This design was run with a modified .lib file in place of the original IHP SG13G2 PDK's. Gate delays, capacitances and power were changed (see the excerpt below), so these are not the results of the original IHP SG13G2. The PDK's .lef, .gds and wire RC files are unchanged.

File: config.mk
export PLATFORM = ihp-sg13g2
export DESIGN_NAME = uart_tx_queue
export DESIGN_NICKNAME = d
export VERILOG_FILES = /design/src/rtl/enigma_pkg.sv /design/src/rtl/uart_tx_queue_sync_fifo.sv /design/src/rtl/uart_tx_queue.sv
export SDC_FILE = /design/constraint.sdc
export NUM_CORES = 1
export LEC_CHECK = 0
export ABC_AREA = 0
export ABC_CLOCK_PERIOD_IN_PS = 3400
export BUFFER_PORTS_ARGS = -buffer_cell sg13g2_buf_2
export CAP_MARGIN = 20
export CORE_MARGIN = 18
export CORE_UTILIZATION = 30
export CTS_CLUSTER_DIAMETER = 200
export DETAILED_ROUTE_END_ITERATION = 8
export LIB_FILES = /design/modified/sg13g2_stdcell_typ_1p20V_25C.lib
export PLACE_DENSITY_LB_ADDON = 0.08
export SYNTH_ARGS = -nofsm -noshare
export SYNTH_HDL_FRONTEND = slang
export SYNTH_SLANG_ARGS = --single-unit
File: constraint.sdc
create_clock -name clk -period 3.4 [get_ports clk]
set_clock_uncertainty 0.15 [all_clocks]
set_input_delay 0.34 -clock clk [delete_from_list [all_inputs] [get_ports clk]]
set_output_delay 0.34 -clock clk [all_outputs]
set_load 0.005 [all_outputs]
File: src/rtl/enigma_pkg.sv
// Shared constants and types for the Enigma console datapath.
// Used by uart_tx_queue (optionally built with UART_TX_QUEUE_GROUP_EN).
package enigma_pkg;

    localparam int UART_CLKS_PER_BIT = 10416;

    localparam logic [7:0] CHAR_SPACE = 8'h20;
    localparam logic [7:0] CHAR_CR    = 8'd13;
    localparam logic [7:0] CHAR_LF    = 8'd10;
    localparam logic [7:0] CHAR_A     = 8'h41;
    localparam logic [7:0] CHAR_Z     = 8'h5A;

    typedef enum logic [1:0] {
        IDLE    = 2'd0,
        WAIT    = 2'd1,
        WAIT_SP = 2'd2
    } tx_q_state_t;

    // Only upper-case letters take part in ciphertext grouping.
    function automatic logic is_upper_letter(input logic [7:0] b);
        return (b >= CHAR_A) && (b <= CHAR_Z);
    endfunction

endpackage

File: src/rtl/uart_tx_queue_sync_fifo.sv
// Single-clock FIFO: storage, wrapping pointers, registered full/empty/count
// and a sticky overflow flag. DEPTH must be a power of two, at least 2.
module sync_fifo #(
    parameter int  WIDTH = 8,
    parameter int  DEPTH = 16,
    localparam int AW    = $clog2(DEPTH)
) (
    input  logic             clk,
    input  logic             rst,
    input  logic             wr_en,
    input  logic [WIDTH-1:0] wr_data,
    input  logic             rd_en,
    output logic [WIDTH-1:0] rd_data,
    output logic             full,
    output logic             empty,
    output logic [AW:0]      count,
    output logic             overflow
);

    localparam logic [AW:0] DEPTH_C = (AW + 1)'(DEPTH);
    localparam logic [AW:0] ONE_C   = {{AW{1'b0}}, 1'b1};
    localparam logic [AW:0] ZERO_C  = {(AW + 1){1'b0}};

    logic [WIDTH-1:0] mem_r [DEPTH];
    logic [AW-1:0]    wr_ptr_r;
    logic [AW-1:0]    rd_ptr_r;
    logic [AW:0]      count_r;
    logic             full_r;
    logic             empty_r;
    logic             overflow_r;

    logic             push_s;
    logic             pop_s;
    logic [AW:0]      count_nxt_s;

    // Accept/reject decisions use the registered flags, so a push while full
    // is refused even when a pop frees a slot on the same edge.
    always_comb begin
        push_s      = wr_en && !full_r;
        pop_s       = rd_en && !empty_r;
        count_nxt_s = count_r;
        if (push_s && !pop_s) begin
            count_nxt_s = count_r + ONE_C;
        end else if (!push_s && pop_s) begin
            count_nxt_s = count_r - ONE_C;
        end else begin
            count_nxt_s = count_r;
        end
    end

    // Byte storage; contents need no reset since empty guards every read.
    always_ff @(posedge clk) begin
        if (push_s) begin
            mem_r[wr_ptr_r] <= wr_data;
        end
    end

    // Pointers wrap naturally at the power-of-two boundary.
    always_ff @(posedge clk) begin
        if (rst) begin
            wr_ptr_r   <= {AW{1'b0}};
            rd_ptr_r   <= {AW{1'b0}};
            count_r    <= ZERO_C;
            full_r     <= 1'b0;
            empty_r    <= 1'b1;
            overflow_r <= 1'b0;
        end else begin
            if (push_s) begin
                wr_ptr_r <= wr_ptr_r + {{(AW - 1){1'b0}}, 1'b1};
            end
            if (pop_s) begin
                rd_ptr_r <= rd_ptr_r + {{(AW - 1){1'b0}}, 1'b1};
            end
            count_r <= count_nxt_s;
            full_r  <= (count_nxt_s == DEPTH_C);
            empty_r <= (count_nxt_s == ZERO_C);
            if (wr_en && full_r) begin
                overflow_r <= 1'b1;
            end
        end
    end

    assign rd_data  = mem_r[rd_ptr_r];
    assign full     = full_r;
    assign empty    = empty_r;
    assign count    = count_r;
    assign overflow = overflow_r;

endmodule

File: src/rtl/uart_tx_queue.sv
// Byte queue feeding uart_tx one frame at a time via tx_start/tx_done.
// Define UART_TX_QUEUE_GROUP_EN to insert a space after every GROUP_LEN letters.
module uart_tx_queue #(
    parameter int  DEPTH     = 16,
    parameter int  GROUP_LEN = 5,
    localparam int AW        = $clog2(DEPTH)
) (
    input  logic        clk,
    input  logic        rst,
    input  logic        wr_en,
    input  logic [7:0]  wr_data,
    output logic        full,
    output logic        empty,
    output logic [AW:0] count,
    output logic        overflow,
    input  logic        group_clr,
    input  logic        tx_active,
    input  logic        tx_done,
    output logic        tx_start,
    output logic [7:0]  tx_din
);

    import enigma_pkg::*;

    localparam logic [1:0] ST_IDLE    = IDLE;
    localparam logic [1:0] ST_WAIT    = WAIT;
    localparam logic [1:0] ST_WAIT_SP = WAIT_SP;

    logic [1:0] state_r;
    logic       tx_start_r;
    logic [7:0] tx_din_r;

    logic [7:0] head_s;
    logic       issue_s;
    logic       space_s;
    logic       pop_s;

    sync_fifo #(
        .WIDTH (8),
        .DEPTH (DEPTH)
    ) u_fifo (
        .clk      (clk),
        .rst      (rst),
        .wr_en    (wr_en),
        .wr_data  (wr_data),
        .rd_en    (pop_s),
        .rd_data  (head_s),
        .full     (full),
        .empty    (empty),
        .count    (count),
        .overflow (overflow)
    );

`ifdef UART_TX_QUEUE_GROUP_EN
    localparam int             GW       = $clog2(GROUP_LEN + 1);
    localparam logic [GW-1:0]  GRP_FULL = GW'(GROUP_LEN);

    logic [GW-1:0] grp_cnt_r;

    // Decide whether IDLE sends the head byte or a group-separating space.
    always_comb begin
        issue_s = 1'b0;
        space_s = 1'b0;
        pop_s   = 1'b0;
        if ((state_r == ST_IDLE) && !empty && !tx_active) begin
            issue_s = 1'b1;
            if ((grp_cnt_r == GRP_FULL) && is_upper_letter(head_s)) begin
                space_s = 1'b1;
            end else begin
                pop_s = 1'b1;
            end
        end else begin
            issue_s = 1'b0;
        end
    end

    // Letters issued since the last space, non-letter or external clear.
    always_ff @(posedge clk) begin
        if (rst) begin
            grp_cnt_r <= {GW{1'b0}};
        end else if (group_clr || space_s) begin
            grp_cnt_r <= {GW{1'b0}};
        end else if (pop_s) begin
            grp_cnt_r <= is_upper_letter(head_s) ? (grp_cnt_r + {{(GW - 1){1'b0}}, 1'b1})
                                                 : {GW{1'b0}};
        end
    end
`else
    logic unused_s;
    assign unused_s = group_clr & (GROUP_LEN != 32'sd0);

    // Without grouping every issue is a pop of the head byte.
    always_comb begin
        space_s = 1'b0;
        if ((state_r == ST_IDLE) && !empty && !tx_active) begin
            issue_s = 1'b1;
            pop_s   = 1'b1;
        end else begin
            issue_s = 1'b0;
            pop_s   = 1'b0;
        end
    end
`endif

    // Sequencer: one frame in flight; tx_done is only honoured while waiting.
    always_ff @(posedge clk) begin
        if (rst) begin
            state_r    <= ST_IDLE;
            tx_start_r <= 1'b0;
            tx_din_r   <= 8'h00;
        end else begin
            case (state_r)
                ST_IDLE: begin
                    if (issue_s) begin
                        tx_start_r <= 1'b1;
                        tx_din_r   <= space_s ? CHAR_SPACE : head_s;
                        state_r    <= space_s ? ST_WAIT_SP : ST_WAIT;
                    end else begin
                        tx_start_r <= 1'b0;
                    end
                end
                ST_WAIT, ST_WAIT_SP: begin
                    tx_start_r <= 1'b0;
                    if (tx_done) begin
                        state_r <= ST_IDLE;
                    end
                end
                default: begin
                    tx_start_r <= 1'b0;
                    state_r    <= ST_IDLE;
                end
            endcase
        end
    end

    assign tx_start = tx_start_r;
    assign tx_din   = tx_din_r;

endmodule

File: ihp-sg13g2_excerpts/config.mk
# From ihp-sg13g2/config.mk (excerpt)
# The design's config.mk overrides what is set with ?=.
export DONT_USE_CELLS += \
sg13g2_lgcp_1 \
sg13g2_sighold \
sg13g2_slgcp_1 \
sg13g2_dfrbp_2
export IO_PLACER_V ?= Metal2
export IO_PLACER_H ?= Metal3
export MIN_ROUTING_LAYER    ?= Metal2
export MAX_ROUTING_LAYER    ?= Metal5
File: ihp-sg13g2_excerpts/tech.lef
# From ihp-sg13g2/lef/sg13g2_tech.lef (excerpt)
LAYER Metal2
  TYPE ROUTING ;
  DIRECTION VERTICAL ;
  PITCH 0.48 ;
  WIDTH 0.20 ;
END Metal2
LAYER Metal3
  TYPE ROUTING ;
  DIRECTION HORIZONTAL ;
  PITCH 0.42 ;
  WIDTH 0.20 ;
END Metal3
LAYER Metal4
  TYPE ROUTING ;
  DIRECTION VERTICAL ;
  PITCH 0.48 ;
  WIDTH 0.20 ;
END Metal4
LAYER Metal5
  TYPE ROUTING ;
  DIRECTION HORIZONTAL ;
  PITCH 0.42 ;
  WIDTH 0.20 ;
END Metal5
# From ihp-sg13g2/lef/sg13g2_stdcell.lef (excerpt)
SITE CoreSite
  CLASS CORE ;
  SIZE 0.48 BY 3.78 ;
END CoreSite
File: ihp-sg13g2_excerpts/setRC.tcl
# From ihp-sg13g2/setRC.tcl (excerpt)
# kohm/um and pF/um, for estimates until the routed wires are extracted.
set_layer_rc -layer Metal2 -resistance 2.53519E-03 -capacitance 1.69121E-04
set_layer_rc -layer Metal3 -resistance 1.54329E-03 -capacitance 1.82832E-04
set_layer_rc -layer Metal4 -resistance 6.31424E-04 -capacitance 1.66454E-04
set_layer_rc -layer Metal5 -resistance 6.84051E-04 -capacitance 8.57431E-05
set_wire_rc -signal -resistance 2.07259E-03 -capacitance 1.73072E-04
set_wire_rc -clock -resistance 2.48603E-03 -capacitance 1.44812E-04
File: ihp-sg13g2_excerpts/modified/cells.lib
/* modified .lib: these are not the original PDK's values */
/* An excerpt, not the whole library; the values are the modified ones that the flow read. It holds,
   for a selection of cell families, the type with the most total area after synthesis (run 1). Some
   cells of the worst setup path after layout (run 1) are included. Some of that path's arcs have
   their delay table, with only the index points near the path's slews and loads. Of an arc's
   conditions, only those that set its delay on the path are kept. Further tables are examples, with
   their first few index points only. Everything else is left out. */
/* /design/modified/sg13g2_stdcell_typ_1p20V_25C.lib (modified) */
library (sg13g2_stdcell_typ_1p20V_25C) {
  delay_model : table_lookup;
  capacitive_load_unit (1,pf);
  leakage_power_unit : "1pW";
  time_unit : "1ns";
  voltage_unit : "1V";
  input_threshold_pct_fall : 50;
  input_threshold_pct_rise : 50;
  nom_voltage : 1.2;
  output_threshold_pct_fall : 50;
  output_threshold_pct_rise : 50;
  slew_lower_threshold_pct_fall : 20;
  slew_lower_threshold_pct_rise : 20;
  slew_upper_threshold_pct_fall : 80;
  slew_upper_threshold_pct_rise : 80;
  power_lut_template (POWER_7x7ds1) {
    variable_1 : input_transition_time;
    variable_2 : total_output_net_capacitance;
  }
  lu_table_template (TIMING_DELAY_7x7ds1) {
    variable_1 : input_net_transition;
    variable_2 : total_output_net_capacitance;
  }
  power_lut_template (passive_POWER_7x1ds1) {
    variable_1 : input_transition_time;
  }
  cell (sg13g2_a21oi_1) {
    area : 9.072;
    cell_leakage_power : 184.308;
    pin (Y) {
      direction : "output";
      function : "!((A1*A2)+B1)";
      max_capacitance : 0.3;
      timing () {
        related_pin : "A1";
        timing_sense : negative_unate;
        timing_type : combinational;
        cell_fall (TIMING_DELAY_7x7ds1) {
          index_1 ("0.0186, 0.0966, 0.174, 0.3294");
          index_2 ("0.001, 0.0234");
          values ( \
            "0.0706821, 0.240356", \
            "0.122852, 0.315554", \
            "0.155491, 0.381692", \
            "0.200704, 0.486436" \
          );
        }
      }
    }
    pin (A1) {
      direction : "input";
      capacitance : 0.00331531;
    }
    pin (A2) {
      direction : "input";
      capacitance : 0.00335444;
    }
    pin (B1) {
      direction : "input";
      capacitance : 0.00316612;
    }
  }
  cell (sg13g2_and3_1) {
    area : 12.7008;
    cell_leakage_power : 240.526;
    pin (X) {
      direction : "output";
      function : "(A*B*C)";
      max_capacitance : 0.3;
      timing () {
        related_pin : "A";
        timing_sense : positive_unate;
        timing_type : combinational;
        cell_rise (TIMING_DELAY_7x7ds1) {
          index_1 ("0.0186, 0.0966");
          index_2 ("0.001, 0.0234");
          values ( \
            "0.115972, 0.213505", \
            "0.156993, 0.255185" \
          );
        }
      }
    }
    pin (A) {
      direction : "input";
      capacitance : 0.00251036;
    }
    pin (B) {
      direction : "input";
      capacitance : 0.00248927;
    }
    pin (C) {
      direction : "input";
      capacitance : 0.00249726;
    }
  }
  cell (sg13g2_buf_1) {
    area : 7.2576;
    cell_leakage_power : 163.269;
    pin (X) {
      direction : "output";
      function : "A";
      max_capacitance : 0.3;
      internal_power () {
        related_pin : "A";
        rise_power (POWER_7x7ds1) {
          index_1 ("0.0186, 0.0966, 0.174");
          index_2 ("0.001, 0.0234");
          values ( \
            "0.00622872, 0.00667562", \
            "0.00593292, 0.00629923", \
            "0.00597433, 0.00624305" \
          );
        }
      }
    }
    pin (A) {
      direction : "input";
      capacitance : 0.00271607;
    }
  }
  cell (sg13g2_buf_4) {
    area : 14.5152;
    pin (X) {
      direction : "output";
      function : "A";
      max_capacitance : 1.2;
      timing () {
        related_pin : "A";
        timing_sense : positive_unate;
        timing_type : combinational;
        cell_rise (TIMING_DELAY_7x7ds1) {
          index_1 ("0.3294, 0.6408");
          index_2 ("0.0936, 0.156");
          values ( \
            "0.427622, 0.494804", \
            "0.542915, 0.611738" \
          );
        }
      }
    }
    pin (A) {
      direction : "input";
      capacitance : 0.00444258;
    }
  }
  cell (sg13g2_dfrbpq_1) {
    area : 48.9888;
    cell_leakage_power : 699.407;
    pin (Q) {
      direction : "output";
      function : "IQ";
      max_capacitance : 0.3;
      timing () {
        related_pin : "CLK";
        timing_sense : non_unate;
        timing_type : rising_edge;
        cell_rise (TIMING_DELAY_7x7ds1) {
          index_1 ("0.0186, 0.0966");
          index_2 ("0.0648, 0.108");
          values ( \
            "0.575829, 0.780246", \
            "0.640645, 0.845197" \
          );
        }
      }
    }
    pin (CLK) {
      direction : "input";
      capacitance : 0.00265889;
      internal_power () {
        rise_power (passive_POWER_7x1ds1) {
          index_1 ("0.0186, 0.0966");
          values ( \
            "0.0138085, 0.0133256" \
          );
        }
      }
    }
    pin (D) {
      direction : "input";
      capacitance : 0.00136284;
    }
    pin (RESET_B) {
      direction : "input";
      capacitance : 0.00488319;
    }
    ff (IQ,IQN) {
      clear : "RESET_B'";
      clocked_on : "CLK";
      next_state : "D";
    }
  }
  cell (sg13g2_inv_1) {
    area : 5.4432;
    cell_leakage_power : 84.4243;
    pin (Y) {
      direction : "output";
      function : "!(A)";
      max_capacitance : 0.3;
      timing () {
        related_pin : "A";
        timing_sense : negative_unate;
        timing_type : combinational;
        cell_rise (TIMING_DELAY_7x7ds1) {
          index_1 ("0.0186, 0.0966, 0.174");
          index_2 ("0.001, 0.0234");
          values ( \
            "0.0215929, 0.0891417", \
            "0.0418251, 0.133748", \
            "0.0519323, 0.169082" \
          );
        }
      }
    }
    pin (A) {
      direction : "input";
      capacitance : 0.00335492;
    }
  }
  cell (sg13g2_mux2_1) {
    area : 18.144;
    cell_leakage_power : 460.654;
    pin (X) {
      direction : "output";
      function : "(!S*A0)+(S*A1)";
      max_capacitance : 0.3;
      internal_power () {
        related_pin : "S";
        rise_power (POWER_7x7ds1) {
          index_1 ("0.0186, 0.0966");
          index_2 ("0.001, 0.0234, 0.039");
          values ( \
            "0.00780602, 0.00813334, 0.00815699", \
            "0.00772747, 0.00803819, 0.00808841" \
          );
        }
      }
    }
    pin (A0) {
      direction : "input";
      capacitance : 0.00328105;
    }
    pin (A1) {
      direction : "input";
      capacitance : 0.00340384;
    }
    pin (S) {
      direction : "input";
      capacitance : 0.00595937;
    }
  }
  cell (sg13g2_mux4_1) {
    area : 38.1024;
    pin (X) {
      direction : "output";
      function : "(A0*(!S0*!S1))+(A1*(S0*!S1))+(A2*(!S0*S1))+(A3*(S0*S1))";
      max_capacitance : 0.3;
      timing () {
        related_pin : "A1";
        timing_sense : positive_unate;
        timing_type : combinational;
        cell_fall (TIMING_DELAY_7x7ds1) {
          index_1 ("0.0966, 0.174");
          index_2 ("0.001, 0.0234");
          values ( \
            "0.353898, 0.500371", \
            "0.398713, 0.546263" \
          );
        }
      }
      timing () {
        related_pin : "S0";
        timing_sense : negative_unate;
        timing_type : combinational;
        when : "(A2 * !A3 * S1)";
        cell_fall (TIMING_DELAY_7x7ds1) {
          index_1 ("0.174, 0.3294, 0.6408");
          index_2 ("0.001, 0.0234, 0.039");
          values ( \
            "0.47782, 0.626336, 0.699745", \
            "0.5462, 0.694364, 0.767475", \
            "0.648359, 0.797016, 0.869884" \
          );
        }
      }
    }
    pin (A0) {
      direction : "input";
      capacitance : 0.00328323;
    }
    pin (A1) {
      direction : "input";
      capacitance : 0.00325649;
    }
    pin (A2) {
      direction : "input";
      capacitance : 0.00328164;
    }
    pin (A3) {
      direction : "input";
      capacitance : 0.00335452;
    }
    pin (S0) {
      direction : "input";
      capacitance : 0.00973356;
    }
    pin (S1) {
      direction : "input";
      capacitance : 0.0059213;
    }
  }
  cell (sg13g2_nand2_1) {
    area : 7.2576;
    cell_leakage_power : 155.179;
    pin (Y) {
      direction : "output";
      function : "!(A*B)";
      max_capacitance : 0.3;
      timing () {
        related_pin : "B";
        timing_sense : negative_unate;
        timing_type : combinational;
        cell_rise (TIMING_DELAY_7x7ds1) {
          index_1 ("0.0966, 0.174");
          index_2 ("0.001, 0.0234");
          values ( \
            "0.102384, 0.261607", \
            "0.129238, 0.329476" \
          );
        }
      }
    }
    pin (A) {
      direction : "input";
      capacitance : 0.00372285;
    }
    pin (B) {
      direction : "input";
      capacitance : 0.00384177;
    }
  }
  cell (sg13g2_nor2_1) {
    area : 7.2576;
    cell_leakage_power : 121.068;
    pin (Y) {
      direction : "output";
      function : "!(A+B)";
      max_capacitance : 0.3;
      timing () {
        related_pin : "A";
        timing_sense : negative_unate;
        timing_type : combinational;
        cell_rise (TIMING_DELAY_7x7ds1) {
          index_1 ("0.0186, 0.0966, 0.174");
          index_2 ("0.001, 0.0234, 0.039");
          values ( \
            "0.0432063, 0.178105, 0.270577", \
            "0.0675789, 0.210161, 0.302945", \
            "0.080822, 0.238132, 0.332099" \
          );
        }
      }
    }
    pin (A) {
      direction : "input";
      capacitance : 0.00367922;
    }
    pin (B) {
      direction : "input";
      capacitance : 0.00353206;
    }
  }
  cell (sg13g2_o21ai_1) {
    area : 9.072;
    cell_leakage_power : 202.624;
    pin (Y) {
      direction : "output";
      function : "!((A1+A2)*B1)";
      max_capacitance : 0.3;
      timing () {
        related_pin : "A1";
        timing_sense : negative_unate;
        timing_type : combinational;
        cell_rise (TIMING_DELAY_7x7ds1) {
          index_1 ("0.0186, 0.0966");
          index_2 ("0.001, 0.0234");
          values ( \
            "0.120315, 0.402529", \
            "0.171627, 0.460858" \
          );
        }
      }
    }
    pin (A1) {
      direction : "input";
      capacitance : 0.0032704;
    }
    pin (A2) {
      direction : "input";
      capacitance : 0.00324038;
    }
    pin (B1) {
      direction : "input";
      capacitance : 0.00311334;
    }
  }
  cell (sg13g2_or3_1) {
    area : 12.7008;
    cell_leakage_power : 158.5;
    pin (X) {
      direction : "output";
      function : "(A+B+C)";
      max_capacitance : 0.3;
      timing () {
        related_pin : "A";
        timing_sense : positive_unate;
        timing_type : combinational;
        cell_rise (TIMING_DELAY_7x7ds1) {
          index_1 ("0.0186, 0.0966");
          index_2 ("0.001, 0.0234");
          values ( \
            "0.116847, 0.239277", \
            "0.19085, 0.313993" \
          );
        }
      }
    }
    pin (A) {
      direction : "input";
      capacitance : 0.00238669;
    }
    pin (B) {
      direction : "input";
      capacitance : 0.00232542;
    }
    pin (C) {
      direction : "input";
      capacitance : 0.00221083;
    }
  }
  cell (sg13g2_tiehi) {
    area : 7.2576;
    cell_leakage_power : 130.068;
    pin (L_HI) {
      direction : "output";
      function : "1";
    }
  }
  cell (sg13g2_xor2_1) {
    area : 14.5152;
    cell_leakage_power : 249.503;
    pin (X) {
      direction : "output";
      function : "(A^B)";
      max_capacitance : 0.3;
      timing () {
        related_pin : "A";
        timing_sense : non_unate;
        timing_type : combinational;
        cell_rise (TIMING_DELAY_7x7ds1) {
          index_1 ("0.0186, 0.0966, 0.174");
          index_2 ("0.001, 0.0234, 0.039");
          values ( \
            "0.0951364, 0.308881, 0.455273", \
            "0.14149, 0.362503, 0.509372", \
            "0.169857, 0.407641, 0.555739" \
          );
        }
      }
    }
    pin (A) {
      direction : "input";
      capacitance : 0.00620489;
    }
    pin (B) {
      direction : "input";
      capacitance : 0.00554646;
    }
  }
}
The following results are with the modified .lib, not the original.
After elaboration in Yosys (flattened, before gate mapping)
Memories as Yosys holds them, arrays and structs flattened. A register that Yosys moved wholly into a read port is not among the register bits.
Index checks and enable logic that the tools add are counted.
W data, S select, Z words.
{"block": "classes", "bitwise": 1, "n_addsub": 4, "eq_ne": 5, "reduce_logical": 18, "muxes": 9}
{"cell": "$mux W5", "n": 2}
{"cell": "$add A4 B1 Y4 const B", "n": 2}
{"cell": "$logic_and A1 B1 Y1", "n": 7}
{"cell": "$add A5 B1 Y5 const B", "n": 1}
{"cell": "$eq A5 B5 Y1 const B", "n": 1}
{"cell": "$logic_not A1 Y1", "n": 5}
{"cell": "$logic_not A5 Y1", "n": 1}
{"cell": "$sub A5 B1 Y5 const B", "n": 1}
{"cell": "$mux W1", "n": 4}
{"cell": "$mux W2", "n": 2}
{"cell": "$pmux W2 S2", "n": 1}
{"cell": "$reduce_and A2 Y1", "n": 2}
{"cell": "$reduce_or A2 Y1", "n": 2}
{"cell": "$eq A2 B1 Y1 const B", "n": 1}
{"cell": "$eq A2 B2 Y1 const B", "n": 1}
{"cell": "$logic_not A2 Y1", "n": 1}
{"cell": "$ne A2 B1 Y1 const B", "n": 1}
{"cell": "$ne A2 B2 Y1 const B", "n": 1}
{"cell": "$not A1 Y1", "n": 1}
{"block": "word_totals", "ram_bits": 128, "ff_bits": 19, "output_inout_bits": 17, "inputBits": 14, "elab_cells": 46, "memories": 1}
{"name": "u_fifo.mem_r", "words": 16, "word_bits": 8, "read_ports": 1, "rd_ports_with_merged_regs": 1, "write_ports": 1, "line_no": "uart_tx_queue_sync_fifo.sv:24", "text": "logic [WIDTH-1:0] mem_r [DEPTH];"}

Logic depth before layout (Yosys ltp)
Gate-level depths: netlist (run 1).
{"block": "depth", "word_depth": 9, "mapped_depth": 7, "depth_no_buf": 4}

Cells and area by module
From an unflattened synthesis (run 1), not the netlist that was laid out.
{"block": "unflattened", "cells_unflattened": 519, "hier_area_um2": 13269.9}
{"mod": "sync_fifo", "area_per_inst_um2": 12388.1, "cells_each": 476, "seq_area_each_um2": 7250.3, "n_inst": 1}
{"mod": "uart_tx_queue", "area_per_inst_um2": 881.8, "cells_each": 43, "seq_area_each_um2": 489.9, "n_inst": 1}

Least setup slack after synthesis (run 1)
No wires, ideal clock.
{"block": "synth_path", "path_type": "reg-to-reg", "start": "register u_fifo.rd_ptr_r[1]", "end": "register tx_din_r[0], in the netlist tx_din[0] (read register of u_fifo.mem_r)", "t_required_ps": 2995, "stages_incl_launch_ff": 7, "n_path_buf": 2, "arrival_ps": 1790, "synth_period_minus_slack_ps": 2195, "setup_ps": 255, "path_slack_ps": 1205, "path_cell_list": "dfrbpq_1 buf_8 buf_8 mux4_1 mux4_1 nand2_1 a21oi_1"}
{"item": "from (decl)", "line_no": "uart_tx_queue_sync_fifo.sv:26", "text": "logic [AW-1:0] rd_ptr_r;"}
{"item": "from (signal assigned)", "line_no": "uart_tx_queue_sync_fifo.sv:62", "text": "rd_ptr_r <= {AW{1'b0}};"}
{"item": "from (signal assigned)", "line_no": "uart_tx_queue_sync_fifo.sv:72", "text": "rd_ptr_r <= rd_ptr_r + {{(AW - 1){1'b0}}, 1'b1};"}
{"item": "to (decl)", "line_no": "uart_tx_queue.sv:31", "text": "logic [7:0] tx_din_r;"}

Use of the excerpt's cells after synthesis (run 1)
{"cell_type": "dfrbpq_1", "n": 154, "area_um2": 7544.3}
{"cell_type": "mux2_1", "n": 128, "area_um2": 2322.4}
{"cell_type": "mux4_1", "n": 40, "area_um2": 1524.1}
{"cell_type": "buf_1", "n": 25, "area_um2": 181.4}
{"cell_type": "nand2_1", "n": 24, "area_um2": 174.2}
{"cell_type": "a21oi_1", "n": 18, "area_um2": 163.3}
{"cell_type": "nor2_1", "n": 20, "area_um2": 145.2}
{"cell_type": "buf_4", "n": 7, "area_um2": 101.6}
{"cell_type": "xor2_1", "n": 4, "area_um2": 58.1}
{"cell_type": "and3_1", "n": 3, "area_um2": 38.1}
{"cell_type": "inv_1", "n": 5, "area_um2": 27.2}
{"cell_type": "or3_1", "n": 2, "area_um2": 25.4}
{"cell_type": "o21ai_1", "n": 2, "area_um2": 18.1}
{"cell_type": "tiehi", "n": 1, "area_um2": 7.3}
{"cell_type": "other types (16)", "n": 68, "area_um2": 767.5}
{"cell_type": "total", "n": 501, "area_um2": 13098.2}

Cell delays on the worst setup path of the routed design (run 1)
Extracted parasitics: loads include the wires, and delays are computed at the effective capacitance, not at the whole load.
{"block": "layout_launch", "path_type": "reg-to-reg", "launch_clk_at_ns": 0.6880}
{"cell_type": "dfrbpq_1", "arc": "CLK to Q", "edge_in_out": "rise to rise", "input_wire_delay_ns": 0.0000, "input_transition_ns": 0.0461, "load_pF": 0.0809, "cell_delay_ns": 0.6742, "t_out_ns": 1.3622}
{"cell_type": "buf_4", "arc": "A to X", "edge_in_out": "rise to rise", "input_wire_delay_ns": 0.0014, "input_transition_ns": 0.5644, "load_pF": 0.1235, "cell_delay_ns": 0.5464, "t_out_ns": 1.9100}
{"cell_type": "mux4_1", "arc": "S0 to X", "edge_in_out": "rise to fall", "input_wire_delay_ns": 0.0025, "input_transition_ns": 0.2241, "load_pF": 0.0154, "cell_delay_ns": 0.5951, "t_out_ns": 2.5076}
{"cell_type": "mux4_1", "arc": "A1 to X", "edge_in_out": "fall to fall", "input_wire_delay_ns": 0.0004, "input_transition_ns": 0.1460, "load_pF": 0.0082, "cell_delay_ns": 0.4294, "t_out_ns": 2.9374}
{"cell_type": "nand2_1", "arc": "B to Y", "edge_in_out": "fall to rise", "input_wire_delay_ns": 0.0001, "input_transition_ns": 0.1017, "load_pF": 0.0053, "cell_delay_ns": 0.1352, "t_out_ns": 3.0728}
{"cell_type": "a21oi_1", "arc": "A1 to Y", "edge_in_out": "rise to fall", "input_wire_delay_ns": 0.0001, "input_transition_ns": 0.1163, "load_pF": 0.0035, "cell_delay_ns": 0.1538, "t_out_ns": 3.2266}
{"block": "layout_capture", "arrival_ns": 3.2267, "t_required_ns": 3.6866, "path_slack_ns": 0.4600}

The following results are with the modified .lib, not the original.
==> impl_metrics.json, run 1 <==
{
  "grt_max_degree": 17,
  "die_area_um2": 60000,
  "drive_above_1_share_pct": 13.7,
  "setup-violations-final": 0,
  "synth_area_um2": 13100,
  "synth_flop_cell": "dfrbpq_1",
  "dpl.hpwl_um": 17100,
  "cts_buffer_depth": 3,
  "slew_viol_final": 0,
  "dp_cells": 681,
  "final_cell_mix": "dfrbpq_1 (154), tiehi (154), mux2_1 (128)",
  "num_antenna_cells": 0,
  "violations": "max-fanout violations",
  "hold_slack_ns": 0.175,
  "cts_tree": "built",
  "period_share_pct": 86.5,
  "fp.dieW_um": 245,
  "rows": 55,
  "route.metal3.wl_um": 12200,
  "r2r_start": "u_fifo.rd_ptr_r[1]",
  "cap_violations": 0,
  "ir_worst_vdd_v": 0.00607,
  "powerDensity_nw_per_um2": 376,
  "hp-class": "input pin to flip-flop",
  "yosysTopAreaCellShare_pct": 57.6,
  "syn_inst": 501,
  "crit_arrival_ns": 3.23,
  "nWellTaps": 0,
  "leakage_nw": 3910,
  "nets": 753,
  "initial_utilization_pct": 30.2,
  "stdcell_count": 743,
  "min_period_ns": 2.94,
  "gp_congestion": 0.467,
  "grtUsageTotal_pct": 5.51,
  "cp-end-kind": "flip-flop",
  "critical_path_class": "flip-flop to flip-flop",
  "hold_start": "tx_active",
  "num_io_pins": 31,
  "hold_viol": 0,
  "grt_pass1_vias": 4816,
  "wl_metal4_um": 94,
  "drc": 0,
  "htree_levels": 5,
  "synth_cell_types": 30,
  "vias_per_cell": 5.73,
  "drt_wl_total_um": 24400,
  "cp.required_ns": 3.69,
  "syn2layout_area_growth_pct": 22.6,
  "cp_max_fo": 8,
  "cts_sinks": 154,
  "postLayoutSetupSlackWorst_ns": 0.460,
  "overflow": 0,
  "cts_made_buffers": 49,
  "cts-root-buf": "buf_8",
  "synth_seq_cells": 154,
  "grt_pass1_wl_um": 36500,
  "insertion_delay_ns": 0.69,
  "ys_seq_area_share_pct": 57.6,
  "drv_fanout": 1,
  "core_um2": 43300,
  "ant_nets": 0,
  "antenna_found_initial": 0,
  "metal2_length_um": 12100,
  "rsz0062_at_grt": "no",
  "synth_largest_area_cell": "dfrbpq_1",
  "fillerInstances": 2621,
  "relSlewSlack_pct": 75.4,
  "wl_per_cell_um": 32.8,
  "startpoint_type": "flip-flop",
  "status": "complete, but fails checks",
  "synth.avg_cell_area_um2": 26.1,
  "first_pass_iters": 4,
  "crit_start": "u_fifo.rd_ptr_r[1]",
  "die_h_um": 245,
  "fmax_mhz": 340,
  "portBuffers": 29,
  "setup_tns_ns": 0,
  "synth_area_leaders": "dfrbpq_1 (58%), mux2_1 (18%), mux4_1 (12%), buf_1 (1.4%), buf_2 (1.4%)",
  "drt-initial-drc-count": 100,
  "worst_slew_pin_slew_ns": 0.616,
  "clk_pin_slew_ns": 0.05,
  "pre_cts_ws_ns": 0.412,
  "ys_warn_count": 1,
  "vias": 4261
}
[metal layers]
metal	vias up	global-route usage, %	share of wire (%)
Metal5	-	0	0
Metal4	0	0	0.39
Metal3	15	9.86	50
Metal2	1951	12.4	50
Metal1	2295	-	-
[stage by stage]
step	instance area [µm²]	power (mW)	util (%)
floorplan	14200	3.74	-
CTS	16100	6.09	37.1
global route	16100	6.22	37.1
detailed placement	14400	3.86	33.3
finish	16100	6.04	37.1
global placement	14400	3.85	33.3
[final cells by class]
| type | instances | area, µm² | area share, % |
|---|---|---|---|
| tie | 154 | 1120 | 6.96 |
| timing repair buffer | 92 | 913 | 5.68 |
| clock buffer | 55 | 1550 | 9.64 |
| inverter | 5 | 27.2 | 0.169 |
| multi-input combinational | 283 | 4910 | 30.6 |
| sequential | 154 | 7540 | 47.0 |
[cell families (layout without fill, tap and decap cells)]
logic type,count (synthesis),count (layout),share of synthesized area [%]
mux,168,168,29.4
flops,154,154,57.6
simple gates,84,84,5.57
xor+xnor,7,7,0.776
compound gates,24,24,1.80
buf+inv,63,152,4.83
other cells,1,154,0.0554
[what timing repair did]
action / in CTS / in global routing
resized for setup: 0 / 0
hold buffers: 7 / 0
setup buffers: 0 / 0
hold endpoints to repair: 16 / 0
setup endpoints to repair: 0 / 0
[sequential cells by signal, summed over array words and instances, names as in the netlist]
| name | cells |
|---|---|
| u_fifo.overflow | 1 |
| state_r | 1 |
| tx_din | 8 |
| u_fifo.wr_ptr_r | 4 |
| u_fifo.empty | 1 |
| u_fifo.rd_ptr_r | 4 |
| u_fifo.full | 1 |
| tx_start | 1 |
| u_fifo.mem_r | 128 |
| u_fifo.count | 5 |
[where the power goes]
part	internal [mW]	switching, mW
sequential	3.34	0.0714
combinational	0.220	0.184
clock	1.56	0.662
[worst paths after layout]
path                            cells after the start  slack (ns)         endpoint
worst max register to register                      5        0.46        tx_din[6]
worst min register to register                      2        0.38  u_fifo.overflow
worst max-delay path                                5        0.46        tx_din[6]
worst min-delay path                                5        0.17  u_fifo.count[0]
[worst max-delay path, stage by stage, from the launching register on]
cell and delay [ns]:
dfrbpq_1 0.67, buf_4 0.55, mux4_1 0.60, mux4_1 0.43
nand2_1 0.14, a21oi_1 0.15
[cells in the mapped netlist, types with 3 or more instances]
| cell type | instances |
|---|---|
| buf_8 | 6 |
| a21oi_1 | 18 |
| nand2_1 | 24 |
| nand3_1 | 7 |
| inv_1 | 5 |
| buf_2 | 20 |
| nand2b_1 | 3 |
| nor3_1 | 8 |
| nor2_1 | 20 |
| xor2_1 | 4 |
| and2_1 | 3 |
| buf_4 | 7 |
| mux2_1 | 128 |
| and3_1 | 3 |
| mux4_1 | 40 |
| nand4_1 | 5 |
| dfrbpq_1 | 154 |
| buf_1 | 25 |
| xnor2_1 | 3 |
Note: power is estimated with default switching activity, not from simulation.
==> run 2, diff against run 1 <==
--- a/config.mk
+++ b/config.mk
@@ -10,11 +10,11 @@
 export BUFFER_PORTS_ARGS = -buffer_cell sg13g2_buf_2
 export CAP_MARGIN = 20
 export CORE_MARGIN = 18
-export CORE_UTILIZATION = 30
+export CORE_UTILIZATION = 60
 export CTS_CLUSTER_DIAMETER = 200
 export DETAILED_ROUTE_END_ITERATION = 8
 export LIB_FILES = /design/modified/sg13g2_stdcell_typ_1p20V_25C.lib
-export PLACE_DENSITY_LB_ADDON = 0.08
+export PLACE_DENSITY_LB_ADDON = 0.1
 export SYNTH_ARGS = -nofsm -noshare
 export SYNTH_HDL_FRONTEND = slang
 export SYNTH_SLANG_ARGS = --single-unit
==> constraint.sdc (replaced) <==
create_clock -name clk -period 3.4 [get_ports clk]
set_clock_uncertainty 0.15 [all_clocks]
set_input_delay 0.51 -clock clk [delete_from_list [all_inputs] [get_ports clk]]
set_output_delay 0.51 -clock clk [all_outputs]
set_load 0.005 [all_outputs]
The following results are with the modified .lib, not the original.
==> impl_metrics.json, run 2 (synthesis results as in run 1) <==
{
  "cts_made_buffers": 49,
  "cp-endpoint": "tx_din[5]",
  "violations": "max-fanout violations",
  "die_area_um2": 33800,
  "rows": 38,
  "cts-root-buf": "buf_8",
  "switching_share_pct": 15.0,
  "grt_pass1_wl_um": 33700,
  "antenna_found_initial": 0,
  "die_h_um": 184,
  "drc": 0,
  "min_period_ns": 2.86,
  "status": "complete, but fails checks",
  "hold_viol": 0,
  "power.internal_mw": 5.12,
  "critical_path_class": "flip-flop to flip-flop",
  "crit_path_cell_trace": "buf_1 > buf_2 > mux4_1 > mux4_1 > nand2_1 > a21oi_1",
  "worst_slew_pin_slew_ns": 0.789,
  "stdcell_area_um2": 16000,
  "setup-violations-final": 0,
  "ant_nets": 0,
  "grtUsageTotal_pct": 8.83,
  "slew_viol_final": 0,
  "dp_cells": 688,
  "cp_top_family": "multiplexers",
  "crit_buf_inv": 2,
  "nets": 754,
  "hp-class": "input pin to flip-flop",
  "cp-end-kind": "flip-flop",
  "cp_max_fo": 8,
  "crit_path_frequent_cell": "mux4_1",
  "vias": 4335,
  "powerDensity_nw_per_um2": 377,
  "cap_violations": 0,
  "vias_per_cell": 5.83,
  "power_frac_seq_pct": 56.8,
  "insertion_delay_ns": 0.69,
  "total_power_mw": 6.02,
  "syn2layout_area_growth_pct": 21.9,
  "drv_fanout": 1,
  "crit_start": "u_fifo.rd_ptr_r[1]",
  "core_um2": 21200,
  "placed_area_um2": 14400,
  "combPwrFrac_pct": 6.5,
  "r2r_setup_slack_ns": 0.54,
  "cts_sinks": 154,
  "first_pass_iters": 4,
  "r2r-end": "tx_din[5]",
  "grt_max_degree": 17,
  "relSlewSlack_pct": 68.5,
  "top_register": "u_fifo.mem_r",
  "dpl.hpwl_um": 15700,
  "initial_utilization_pct": 61.9,
  "num_io_pins": 31,
  "grt_pass1_vias": 4787,
  "fp.dieW_um": 184,
  "startpoint_type": "flip-flop",
  "worst_path_max_delay_cell": "mux4_1",
  "wl_per_cell_um": 28.7,
  "nWellTaps": 0,
  "overflow": 0,
  "p_sw_mw": 0.900,
  "cp.required_ns": 3.70,
  "htree_levels": 5,
  "fmax_mhz": 349,
  "rsz0062_at_grt": "no",
  "stdcell_count": 744,
  "setup_tns_ns": 0,
  "cts_buffer_depth": 3,
  "final_cell_mix": "dfrbpq_1 (154), tiehi (154), mux2_1 (128)",
  "period_share_pct": 84.2,
  "clockPowerShare_pct": 36.7,
  "cts_tree": "built",
  "crit_path_max_incr_delay_ns": 0.63,
  "gp_congestion": 0.453,
  "drt-initial-drc-count": 227,
  "num_antenna_cells": 0,
  "clk_pin_slew_ns": 0.04,
  "leakage_nw": 875,
  "crit_arrival_ns": 3.16,
  "portBuffers": 29,
  "drt_wl_total_um": 21300,
  "largest_reg_flops": 128,
  "ir_worst_vdd_v": 0.00932,
  "drive_above_1_share_pct": 12.5,
  "ff2ff_path_depth": 6,
  "r2r_start": "u_fifo.rd_ptr_r[1]",
  "cp.depth": 6
}
## run 2: cell type report
cell class                 count  area [µm²]
timing repair buffer          93         813
sequential                   154        7540
fill                         779        5200
inverter                       5        27.2
multi-input combinational    283        4910
tie                          154        1120
clock buffer                  55        1550
## run 2: power groups by stage
| stage | combinational [mW] | sequential (mW) | clock, mW |
|---|---|---|---|
| floorplan | 0.313 | 3.43 | 0 |
| global placement | 0.378 | 3.45 | 0 |
| detailed placement | 0.386 | 3.46 | 0 |
| CTS | 0.392 | 3.42 | 2.23 |
| global route | 0.427 | 3.43 | 2.32 |
| finish | 0.391 | 3.42 | 2.21 |
## run 2: worst min path at each step
stage                         endpoint             from  cells after the start
floorplan              u_fifo.overflow  u_fifo.overflow                      2
global placement       u_fifo.overflow  u_fifo.overflow                      2
detailed placement     u_fifo.overflow  u_fifo.overflow                      2
CTS                 u_fifo.mem_r[0][2]       wr_data[2]                      2
global route        u_fifo.mem_r[0][2]       wr_data[2]                      2
finish              u_fifo.mem_r[0][2]       wr_data[2]                      2
## run 2: worst reg2reg max path, stage delays in order (launching register included)
cell      delay (ns)
dfrbpq_1        0.34
buf_1           0.29
buf_2           0.48
mux4_1          0.64
mux4_1          0.43
nand2_1         0.15
a21oi_1         0.15
## run 2: per-layer routing
metal	wire length (µm)	track usage, %	up-vias
Metal3	9670	14.4	59
Metal1	-	-	2304
Metal2	11400	21.5	1972
Metal5	0	0	-
Metal4	273	0.133	0
## run 2: what timing repair did
action / 4_1_cts / 5_1_grt
hold buffers: 1 / 0
resized for setup: 0 / 0
hold endpoints to repair: 4 / 0
setup buffers: 0 / 0
## run 2: metrics by stage
stage | hold slack, ns | setup slack [ns] | util (%)
finish | 0.0365 | 0.537 | 75.4
global route | 0.00272 | 0.380 | 75.4
CTS | 0.00587 | 0.490 | 75.4
detailed placement | 0.352 | 0.377 | 68.0
global placement | 0.335 | 0.452 | 68.0
floorplan | 0.333 | 1.15 | -
==> run 3, diff against run 2 <==
--- a/config.mk
+++ b/config.mk
@@ -6,7 +6,7 @@
 export NUM_CORES = 1
 export LEC_CHECK = 0
 export ABC_AREA = 0
-export ABC_CLOCK_PERIOD_IN_PS = 3400
+export ABC_CLOCK_PERIOD_IN_PS = 2850
 export BUFFER_PORTS_ARGS = -buffer_cell sg13g2_buf_2
 export CAP_MARGIN = 20
 export CORE_MARGIN = 18
==> constraint.sdc (replaced) <==
create_clock -name clk -period 2.85 [get_ports clk]
set_clock_uncertainty 0.15 [all_clocks]
set_input_delay 0.4275 -clock clk [delete_from_list [all_inputs] [get_ports clk]]
set_output_delay 0.4275 -clock clk [all_outputs]
set_load 0.005 [all_outputs]
The following results are with the modified .lib, not the original.
==> impl_metrics.json, run 3 (synthesis results as in run 1) <==
{
  "antenna_found_initial": 0,
  "ant_nets": 0,
  "fillerInstances": 817,
  "rsz0062_at_grt": "no",
  "num_antenna_cells": 0,
  "slew_viol_final": 0,
  "overflow": 0,
  "gp_congestion": 0.461,
  "portBuffers": 29,
  "grt_pass1_vias": 4849,
  "crit_path_cell_trace": "buf_1 > mux4_1 > mux4_1 > nand2_1 > a21oi_1",
  "cp_top_family": "multiplexers",
  "nets": 759,
  "fmax_mhz": 391,
  "htree_levels": 5,
  "crit_path_frequent_cell": "mux4_1",
  "multi_input_area_um2": 4910,
  "ir_worst_vdd_v": 0.00587,
  "final_cell_mix": "tiehi (154), dfrbpq_1 (153), mux2_1 (128)",
  "cap_violations": 0,
  "initial_utilization_pct": 61.9,
  "min_period_ns": 2.56,
  "drive_above_1_share_pct": 14.2,
  "cts-root-buf": "buf_8",
  "relSlewSlack_pct": 76.5,
  "critical_path_class": "flip-flop to flip-flop",
  "cts_sinks": 154,
  "drt-initial-drc-count": 209,
  "cts_buffer_depth": 3,
  "insertion_delay_ns": 0.69,
  "crit_path_max_incr_delay_ns": 0.57,
  "cts_tree": "built",
  "startpoint_type": "flip-flop",
  "crit_buf_inv": 1,
  "dpl.hpwl_um": 15000,
  "drc": 0,
  "grt_max_degree": 17,
  "hp-class": "input pin to flip-flop",
  "cts_made_buffers": 49,
  "cp_max_fo": 7,
  "vias_per_cell": 5.92,
  "leakage_nw": 832,
  "rows": 38,
  "worst_slew_pin_slew_ns": 0.590,
  "hold_slack_ns": 0.0364,
  "top_register": "u_fifo.mem_r",
  "drt_wl_total_um": 21600,
  "core_um2": 21200,
  "clk_pin_slew_ns": 0.04,
  "grtUsageTotal_pct": 8.92,
  "violations": "max-fanout violations",
  "wl_per_cell_um": 28.8,
  "setup_tns_ns": 0,
  "metal2_length_um": 11800,
  "cp-end-kind": "flip-flop",
  "status": "complete, but fails checks",
  "nWellTaps": 0,
  "wl_metal4_um": 459,
  "layout_commonest_cell": "tiehi",
  "die_h_um": 184,
  "setup-violations-final": 0,
  "num_io_pins": 31,
  "first_pass_iters": 4,
  "crit_arrival_ns": 2.86,
  "worst_path_max_delay_cell": "mux4_1",
  "cp.required_ns": 3.15,
  "final-seq-area_um2": 7550,
  "powerDensity_nw_per_um2": 445,
  "period_share_pct": 89.8,
  "grt_pass1_wl_um": 34000,
  "hold_viol": 0,
  "syn2layout_area_growth_pct": 23.4,
  "route.metal3.wl_um": 9290,
  "drv_fanout": 1,
  "largest_reg_flops": 128,
  "fp.dieW_um": 184,
  "die_area_um2": 33800,
  "vias": 4433,
  "postCtsSetupRepairBufs": 0
}
## run 3: changes by cell type in the layout (fill, tap and decap cells not counted)
cell	previous run	this run
buf_4	4	2
dfrbpq_2	0	1
dlygate4sd3_1	1	6
buf_8	35	42
buf_1	55	43
dfrbpq_1	154	153
buf_2	37	44
## run 3: tightest hold or removal path, cell delays in order
cell	delay, ns
buf_2	0.08
nand2b_1	0.14
a21oi_1	0.13
## run 3: repair_timing
action	in CTS	in global routing
setup endpoints to repair	0	8
hold endpoints to repair	8	0
resized for setup	0	2
hold buffers	6	0
## run 3: worst paths after layout
path / slack, ns / from / to / depth (start not counted)
worst max-delay path: 0.29 / u_fifo.rd_ptr_r[1] / tx_din[5] / 5
worst min-delay path: 0.04 / tx_done / state_r[0] / 3
worst max register to register: 0.29 / u_fifo.rd_ptr_r[1] / tx_din[5] / 5
worst min register to register: 0.45 / u_fifo.mem_r[14][0] / u_fifo.mem_r[14][0] / 1
## run 3: metal layers
metal	part of all wire, %	up-vias	global-route usage (%)
Metal5	0.028	-	0
Metal2	55	2045	22.6
Metal4	2.1	2	0.266
Metal3	43	74	13.8
Metal1	-	2312	-
## run 3: power by group
group / internal (mW) / switching (mW) / total [mW]
Combinational: 0.264 / 0.222 / 0.486
Sequential: 3.99 / 0.0881 / 4.07
Clock: 1.86 / 0.774 / 2.64
## run 3: area by class of cell
class                           count  share of cell area [%]
Sequential cell                   154                    46.7
Multi-Input combinational cell    283                    30.4
Clock buffer                       55                    9.58
Timing Repair Buffer               98                    6.23
Inverter                            5                   0.168
Tie cell                          154                    6.92
## run 3: through the flow
stage / instance area (µm²) / cells / total power, mW / setup WS (ns) / utilization, %
finish: 16200 / 749 / 7.20 / 0.291 / 76.3
global route: 16200 / 749 / 7.37 / 0.147 / 76.3
CTS: 16200 / 749 / 7.22 / 0.0736 / 76.3
detailed placement: 14500 / 688 / 4.59 / 0.112 / 68.5
global placement: 14500 / 688 / 4.57 / 0.154 / 68.5
floorplan: 14200 / 654 / 4.46 / 0.655 / -
